==> src/rtl/data_ram_arbiter_pkg.sv <==
// ---------------------------------------------------------------------------
// data_ram_arbiter_pkg
//   Shared definitions for the data_ram arbiter slice:
//     ADDR_BUS / DATA_BUS : global address / data bus widths
//     SEL_W               : byte-enable width of the data_ram port
//     CNT_W               : width of the starvation counter (STARVE_MAX <= 15)
//     ARB_M0 / ARB_M1     : master index encodings used for read steering
//     arb_state_e         : arbiter FSM state encodings
// ---------------------------------------------------------------------------
package data_ram_arbiter_pkg;

  localparam int ADDR_BUS = 32;
  localparam int DATA_BUS = 32;
  localparam int SEL_W    = 4;
  localparam int CNT_W    = 4;

  // Master index encodings; a single bit is enough for two masters.
  localparam logic ARB_M0 = 1'b0;
  localparam logic ARB_M1 = 1'b1;

  typedef enum logic {
    ARB_OPEN    = 1'b0,
    ARB_LOCK_M1 = 1'b1
  } arb_state_e;

endpackage

==> src/rtl/data_ram_arbiter_starve_cnt.sv <==
// ---------------------------------------------------------------------------
// arb_starve_cnt
//   Saturating starvation counter for master 1.
//   Ports:
//     clk  in   system clock
//     rst  in   synchronous active-low reset (count -> 0)
//     inc  in   master 1 requested and was denied this cycle
//     clr  in   master 1 was granted or is not requesting (wins over inc)
//     hit  out  count has reached STARVE_MAX (forces a master-1 grant)
//     cnt  out  current count, exposed for observation
//   STARVE_MAX must lie in 1..15 so that it fits the CNT_W-bit count.
// ---------------------------------------------------------------------------
module arb_starve_cnt
  import data_ram_arbiter_pkg::*;
#(
  parameter int STARVE_MAX = 4
) (
  input  logic             clk,
  input  logic             rst,
  input  logic             inc,
  input  logic             clr,
  output logic             hit,
  output logic [CNT_W-1:0] cnt
);

  localparam logic [CNT_W-1:0] MAX_C = CNT_W'(STARVE_MAX);

  logic [CNT_W-1:0] cnt_q;
  logic [CNT_W-1:0] cnt_d;

  always_comb begin
    cnt_d = cnt_q;
    if (clr) begin
      cnt_d = '0;
    end else if (inc && (cnt_q != MAX_C)) begin
      // Saturate at MAX_C: once there, master 1 wins the next contended cycle.
      cnt_d = cnt_q + CNT_W'(1);
    end
  end

  always_ff @(posedge clk) begin
    if (!rst) begin
      cnt_q <= '0;
    end else begin
      cnt_q <= cnt_d;
    end
  end

  assign hit = (cnt_q == MAX_C);
  assign cnt = cnt_q;

endmodule

==> src/rtl/data_ram_arbiter.sv <==
// ---------------------------------------------------------------------------
// data_ram_arbiter
//   Shares the single-port data_ram between the CPU load/store port (master 0)
//   and a secondary bus master such as DMA / debug loader (master 1).
//   Fixed priority to master 0, with a starvation counter guaranteeing master-1
//   progress, and a burst lock that lets master 1 keep the RAM across accesses.
//
//   Handshake: a master raises req with we/sel/addr/wdata stable and holds them
//   until it sees gnt in the same cycle; req & gnt in a cycle means the access
//   is accepted at the following rising edge. Writes complete at that edge.
//   Reads return exactly one cycle later as an rvalid pulse with rdata on the
//   issuing master only; there is no back-pressure on the read return.
//
//   Ports:
//     clk, rst                       clock, synchronous active-low reset
//     m0_* / m1_*  req,we,sel,addr,wdata   master request fields
//     m1_lock                        keep the RAM for master 1 after this access
//     m0_gnt, m1_gnt                 combinational grants
//     m0_rvalid, m1_rvalid           read data valid (registered)
//     m0_rdata, m1_rdata             read data, 0 unless that master's rvalid
//     ram_en, ram_write_en, ram_write_sel, ram_addr, ram_write_data  to data_ram
//     ram_read_data                  from data_ram, one cycle after a read
//     dbg_state, dbg_starve_cnt      arbiter state and starvation count
// ---------------------------------------------------------------------------
module data_ram_arbiter
  import data_ram_arbiter_pkg::*;
#(
  parameter int ADDR_W     = ADDR_BUS,
  parameter int DATA_W     = DATA_BUS,
  parameter int STARVE_MAX = 4
) (
  input  logic              clk,
  input  logic              rst,
  // master 0: CPU load/store port
  input  logic              m0_req,
  input  logic              m0_we,
  input  logic [SEL_W-1:0]  m0_sel,
  input  logic [ADDR_W-1:0] m0_addr,
  input  logic [DATA_W-1:0] m0_wdata,
  output logic              m0_gnt,
  output logic              m0_rvalid,
  output logic [DATA_W-1:0] m0_rdata,
  // master 1: secondary bus master
  input  logic              m1_req,
  input  logic              m1_we,
  input  logic [SEL_W-1:0]  m1_sel,
  input  logic [ADDR_W-1:0] m1_addr,
  input  logic [DATA_W-1:0] m1_wdata,
  input  logic              m1_lock,
  output logic              m1_gnt,
  output logic              m1_rvalid,
  output logic [DATA_W-1:0] m1_rdata,
  // data_ram port
  output logic              ram_en,
  output logic              ram_write_en,
  output logic [SEL_W-1:0]  ram_write_sel,
  output logic [ADDR_W-1:0] ram_addr,
  output logic [DATA_W-1:0] ram_write_data,
  input  logic [DATA_W-1:0] ram_read_data,
  // observation
  output arb_state_e        dbg_state,
  output logic [CNT_W-1:0]  dbg_starve_cnt
);

  arb_state_e state_q;
  arb_state_e state_d;

  // Read-return tracking: one pending read at most, tagged with its owner.
  logic rd_pend_q;
  logic rd_pend_d;
  logic rd_owner_q;
  logic rd_owner_d;

  logic starve_hit;
  logic starve_inc;
  logic starve_clr;

  // -------------------------------------------------------------------------
  // Starvation counter
  // -------------------------------------------------------------------------
  assign starve_inc = m1_req & ~m1_gnt;
  assign starve_clr = ~m1_req | m1_gnt;

  arb_starve_cnt #(
    .STARVE_MAX (STARVE_MAX)
  ) u_starve_cnt (
    .clk (clk),
    .rst (rst),
    .inc (starve_inc),
    .clr (starve_clr),
    .hit (starve_hit),
    .cnt (dbg_starve_cnt)
  );

  // -------------------------------------------------------------------------
  // Grant logic (combinational, zero-latency)
  // -------------------------------------------------------------------------
  always_comb begin
    m0_gnt = 1'b0;
    m1_gnt = 1'b0;
    // No grants at all while reset is held, so nothing reaches the RAM.
    if (rst) begin
      unique case (state_q)
        ARB_OPEN: begin
          if (m0_req && m1_req) begin
            // Master 0 wins contention unless master 1 has been starved long enough.
            if (starve_hit) begin
              m1_gnt = 1'b1;
            end else begin
              m0_gnt = 1'b1;
            end
          end else begin
            m0_gnt = m0_req;
            m1_gnt = m1_req;
          end
        end
        ARB_LOCK_M1: begin
          m1_gnt = m1_req;
        end
        default: begin
          m0_gnt = 1'b0;
          m1_gnt = 1'b0;
        end
      endcase
    end
  end

  // -------------------------------------------------------------------------
  // Next-state and read-return tracking
  // -------------------------------------------------------------------------
  always_comb begin
    state_d = state_q;
    unique case (state_q)
      ARB_OPEN: begin
        if (m1_gnt && m1_lock) begin
          state_d = ARB_LOCK_M1;
        end
      end
      ARB_LOCK_M1: begin
        // Leave on an unlocked final access, or as soon as master 1 lets go of req.
        if (!m1_req || !m1_lock) begin
          state_d = ARB_OPEN;
        end
      end
      default: begin
        state_d = ARB_OPEN;
      end
    endcase
  end

  always_comb begin
    rd_pend_d  = 1'b0;
    rd_owner_d = rd_owner_q;
    if (m0_gnt && !m0_we) begin
      rd_pend_d  = 1'b1;
      rd_owner_d = ARB_M0;
    end else if (m1_gnt && !m1_we) begin
      rd_pend_d  = 1'b1;
      rd_owner_d = ARB_M1;
    end
  end

  always_ff @(posedge clk) begin
    if (!rst) begin
      state_q    <= ARB_OPEN;
      rd_pend_q  <= 1'b0;
      rd_owner_q <= ARB_M0;
    end else begin
      state_q    <= state_d;
      rd_pend_q  <= rd_pend_d;
      rd_owner_q <= rd_owner_d;
    end
  end

  // -------------------------------------------------------------------------
  // Read return steering
  // -------------------------------------------------------------------------
  // A read accepted just before reset is asserted must not surface while
  // reset is held, so the registered pending flag is qualified by rst.
  assign m0_rvalid = rst & rd_pend_q & (rd_owner_q == ARB_M0);
  assign m1_rvalid = rst & rd_pend_q & (rd_owner_q == ARB_M1);
  assign m0_rdata  = m0_rvalid ? ram_read_data : '0;
  assign m1_rdata  = m1_rvalid ? ram_read_data : '0;

  // -------------------------------------------------------------------------
  // RAM port mux
  // -------------------------------------------------------------------------
  always_comb begin
    ram_en         = 1'b0;
    ram_write_en   = 1'b0;
    ram_write_sel  = '0;
    ram_addr       = '0;
    ram_write_data = '0;
    if (m0_gnt) begin
      ram_en         = 1'b1;
      ram_write_en   = m0_we;
      ram_write_sel  = m0_sel;
      ram_addr       = m0_addr;
      ram_write_data = m0_wdata;
    end else if (m1_gnt) begin
      ram_en         = 1'b1;
      ram_write_en   = m1_we;
      ram_write_sel  = m1_sel;
      ram_addr       = m1_addr;
      ram_write_data = m1_wdata;
    end
  end

  assign dbg_state = state_q;

endmodule

==> config.mk <==
export PLATFORM = asap7
export DESIGN_NAME = data_ram_arbiter
export DESIGN_NICKNAME = d
export VERILOG_FILES = /design/src/rtl/data_ram_arbiter_pkg.sv /design/src/rtl/data_ram_arbiter_starve_cnt.sv /design/src/rtl/data_ram_arbiter.sv
export SDC_FILE = /design/constraint.sdc
export NUM_CORES = 1
export LEC_CHECK = 0
export BUFFER_PORTS_ARGS = -buffer_cell BUFx2_ASAP7_75t_R
export CORE_UTILIZATION = 34
export CORNER = WC
export DETAILED_ROUTE_END_ITERATION = 12
export PLACE_DENSITY = 0.88
export SLEW_MARGIN = 10
export SYNTH_ARGS = -nofsm -noshare
export SYNTH_HDL_FRONTEND = slang
export SYNTH_SLANG_ARGS = --single-unit
==> constraint.sdc <==
# times in ps, capacitances in fF
create_clock -name clk -period 740 [get_ports clk]
set_input_delay 37 -clock clk [delete_from_list [all_inputs] [get_ports clk]]
set_output_delay 37 -clock clk [all_outputs]
set_load 10 [all_outputs]
==> flow_summary.json <==
{
  "arrival_ps": 544,
  "post_cts.repair.setup_buffers": 0,
  "cp-end-kind": "output pin",
  "drt-initial-drc-count": 121,
  "worst-slew-pin-transition_ps": 192,
  "clock_sinks": 7,
  "worstPathRequired_ps": 703,
  "cts_resized": 0,
  "cts-root-buf": "BUFx2",
  "start_util_pct": 34.7,
  "crit_chain": "AND2x2, AO31x2, BUFx3, AO32x1, BUFx2",
  "p_sw_share_pct": 54.9,
  "rsz0062_at_grt": "no",
  "hold_ws_ps": 2.72,
  "path_class": "reg2out",
  "rrSetupSlack_ps": 315,
  "p_comb_share_pct": 78.3,
  "postLayoutCoreUtil_pct": 59.5,
  "via_per_inst": 6.65,
  "p_seq_share_pct": 12.1,
  "wl_m2_um": 330,
  "p_switching_mw": 0.0425,
  "setup_tns_ps": 0,
  "fin_nets": 683,
  "finalCriticalPeriod_ps": 581,
  "start_kind": "flop",
  "reg2reg_depth": 5,
  "fillerInstances": 389,
  "rr_startpoint": "u_starve_cnt.cnt[0]",
  "final_common_cell": "BUFx2",
  "track_usage_pct": 11.4,
  "design.die.area_um2": 116,
  "wl_m4_um": 247,
  "routedWlPerCell_um": 2.10,
  "synth_area_leader_cell": "AO32x1",
  "drive_above_1_share_pct": 79.9,
  "cts_buffers": 3,
  "rows": 32,
  "syn-num-nets": 451,
  "synth.top_cell.area_share_pct": 30.6,
  "htreeDepth": 1,
  "crit_start": "u_starve_cnt.cnt[0]",
  "netlist_area_um2": 26.3,
  "cpPeakStageDelay_ps": 106,
  "hold_path.class": "in2reg",
  "final_cell_mix": "327 x BUFx2, 70 x AND2x2, 69 x AO32x1",
  "finalCritPeriodShare_pct": 78.5,
  "hold_viol": 0,
  "cts_hold_buf": 1,
  "powerDensity_nw_per_um2": 1720,
  "grt_max_degree": 40,
  "grt_pass1_vias": 3700,
  "endpoint": "ram_write_data[18]",
  "clkLatencyLatePin_ps": 55,
  "ys_ff_latch": 7,
  "routed_wirelength_um": 1200,
  "drc_errors": 0,
  "dr_wl_m3_um": 476,
  "drv_cap": 0,
  "intPower_mw": 0.0342,
  "ys_top_cells_by_area": "AO32x1 31%, BUFx2 27%, AND2x2 23%",
  "max_slew_margin_pct": 40.1,
  "setup_viol": 0,
  "synthCells": 276,
  "syn_to_final_growth_pct": 71.1,
  "core-area_um2": 75.6,
  "status": "finished clean",
  "pin_count": 318,
  "cp_max_fo": 39,
  "routabilityCongestion": 0.641,
  "drt-pass1-iter-count": 4,
  "grt_first_pass_wirelength_um": 1710,
  "clkTransAtPathRegs_ps": 23,
  "cp_slowest_cell": "DFFHQNx1",
  "max_freq_ghz": 1.72,
  "grt_overflow": 0,
  "clkPwrFrac_pct": 9.6,
  "finClkSkew_ps": 3.31,
  "die_h_um": 10.8,
  "worst_r2r_endpoint": "u_starve_cnt.cnt[2]",
  "portBuffers": 317,
  "ir_drop_mv": 0.435,
  "cts_tree": "built",
  "ys_seq_area_share_pct": 7.77,
  "cts_buffer_depth": 2,
  "n_antenna_cell": 0,
  "p_leak_nw": 721,
  "ys_types": 21,
  "slew_violations": 0,
  "yosys_warnings": 1,
  "hpwl_um": 1050,
  "vias": 3795,
  "synth.avg_cell_area_um2": 0.0951,
  "die_w_um": 10.8,
  "ant_nets": 0
}
==> per-stage QoR <==
| step | instance area (µm²) | power [mW] | cells | worst slack, ps |
|---|---|---|---|---|
| final | 44.9 | 0.0774 | 571 | 159 |
| after global routing | 44.9 | 0.0794 | 571 | 144 |
| after floorplan | 26.3 | 0.0546 | 276 | 296 |
| after CTS | 44.9 | 0.0775 | 571 | 173 |
| after global placement | 44.6 | 0.0696 | 566 | 246 |
| after detailed placement | 44.6 | 0.0701 | 566 | 235 |
==> cell families (layout without fill, tap and decap cells) <==
kind of cell           count (synthesis)  count (layout)  synth area share (%)
AND/OR/NAND/NOR                       82              82                  27.5
XOR/XNOR                               2               2                  1.22
AO/OA/AOI/OAI                         77              77                  34.5
buffers and inverters                108             339                  29.0
flip-flops                             7               7                  7.77
==> power groups by stage <==
stage / combinational, mW / clock, mW / sequential, mW
3_3_place_gp: 0.0600 / 0 / 0.00962
2_1_floorplan: 0.0450 / 0 / 0.00961
4_1_cts: 0.0606 / 0.00759 / 0.00935
6_report: 0.0606 / 0.00745 / 0.00936
3_5_place_dp: 0.0604 / 0 / 0.00964
5_1_grt: 0.0622 / 0.00785 / 0.00936
==> per-layer routing <==
metal	track usage, %	part of all wire, %
M7	0	0
M6	0	0
M5	7.00	12
M4	8.16	21
M3	21.0	40
M2	20.5	28
==> state kept, by name (all words and copies together) (netlist names) <==
signal            flops
dbg_state             1
u_starve_cnt.cnt      4
rd_owner_q            1
rd_pend_q             1
==> final cells by class <==
type	instances	area, µm²	area share, %
repair buffers	324	23.6	52.6
flip-flops and latches	7	2.04	4.54
inverters	11	0.496	1.10
multi-input cells	161	16.6	37.0
well taps	64	1.87	4.15
clock buffers	4	0.292	0.649
==> worst max-delay path: cells and delay by family, from the launching register on <==
family | cells | cell delay [ps]
buf+inv | 2 | 159
flops | 1 | 106
compound gates | 2 | 153
simple gates | 1 | 50
==> cells in the mapped netlist <==
master,count
AND3x1,4
BUFx4f,1
AND2x2,70
XOR2x2,1
BUFx2,96
OA21x2,2
AND4x1,2
NAND2x1,3
OAI21x1,1
OAI22x1,1
OR4x1,1
OA211x2,1
AO31x2,1
AO21x1,1
INVx2,1
XNOR2x2,1
AO32x1,69
AOI21x1,1
DFFHQNx1,7
INVx1,10
NOR2x1,2
==> how the worst min path moves through the flow <==
stage	startpoint	endpoint	cells past startpoint
global route	m1_we	rd_pend_q	2
CTS	m1_we	rd_pend_q	2
floorplan	m0_we	rd_pend_q	1
global placement	m0_we	rd_pend_q	2
finish	m1_we	rd_pend_q	2
detailed placement	m0_we	rd_pend_q	2
No activity file was read; power rests on OpenSTA's default activity.
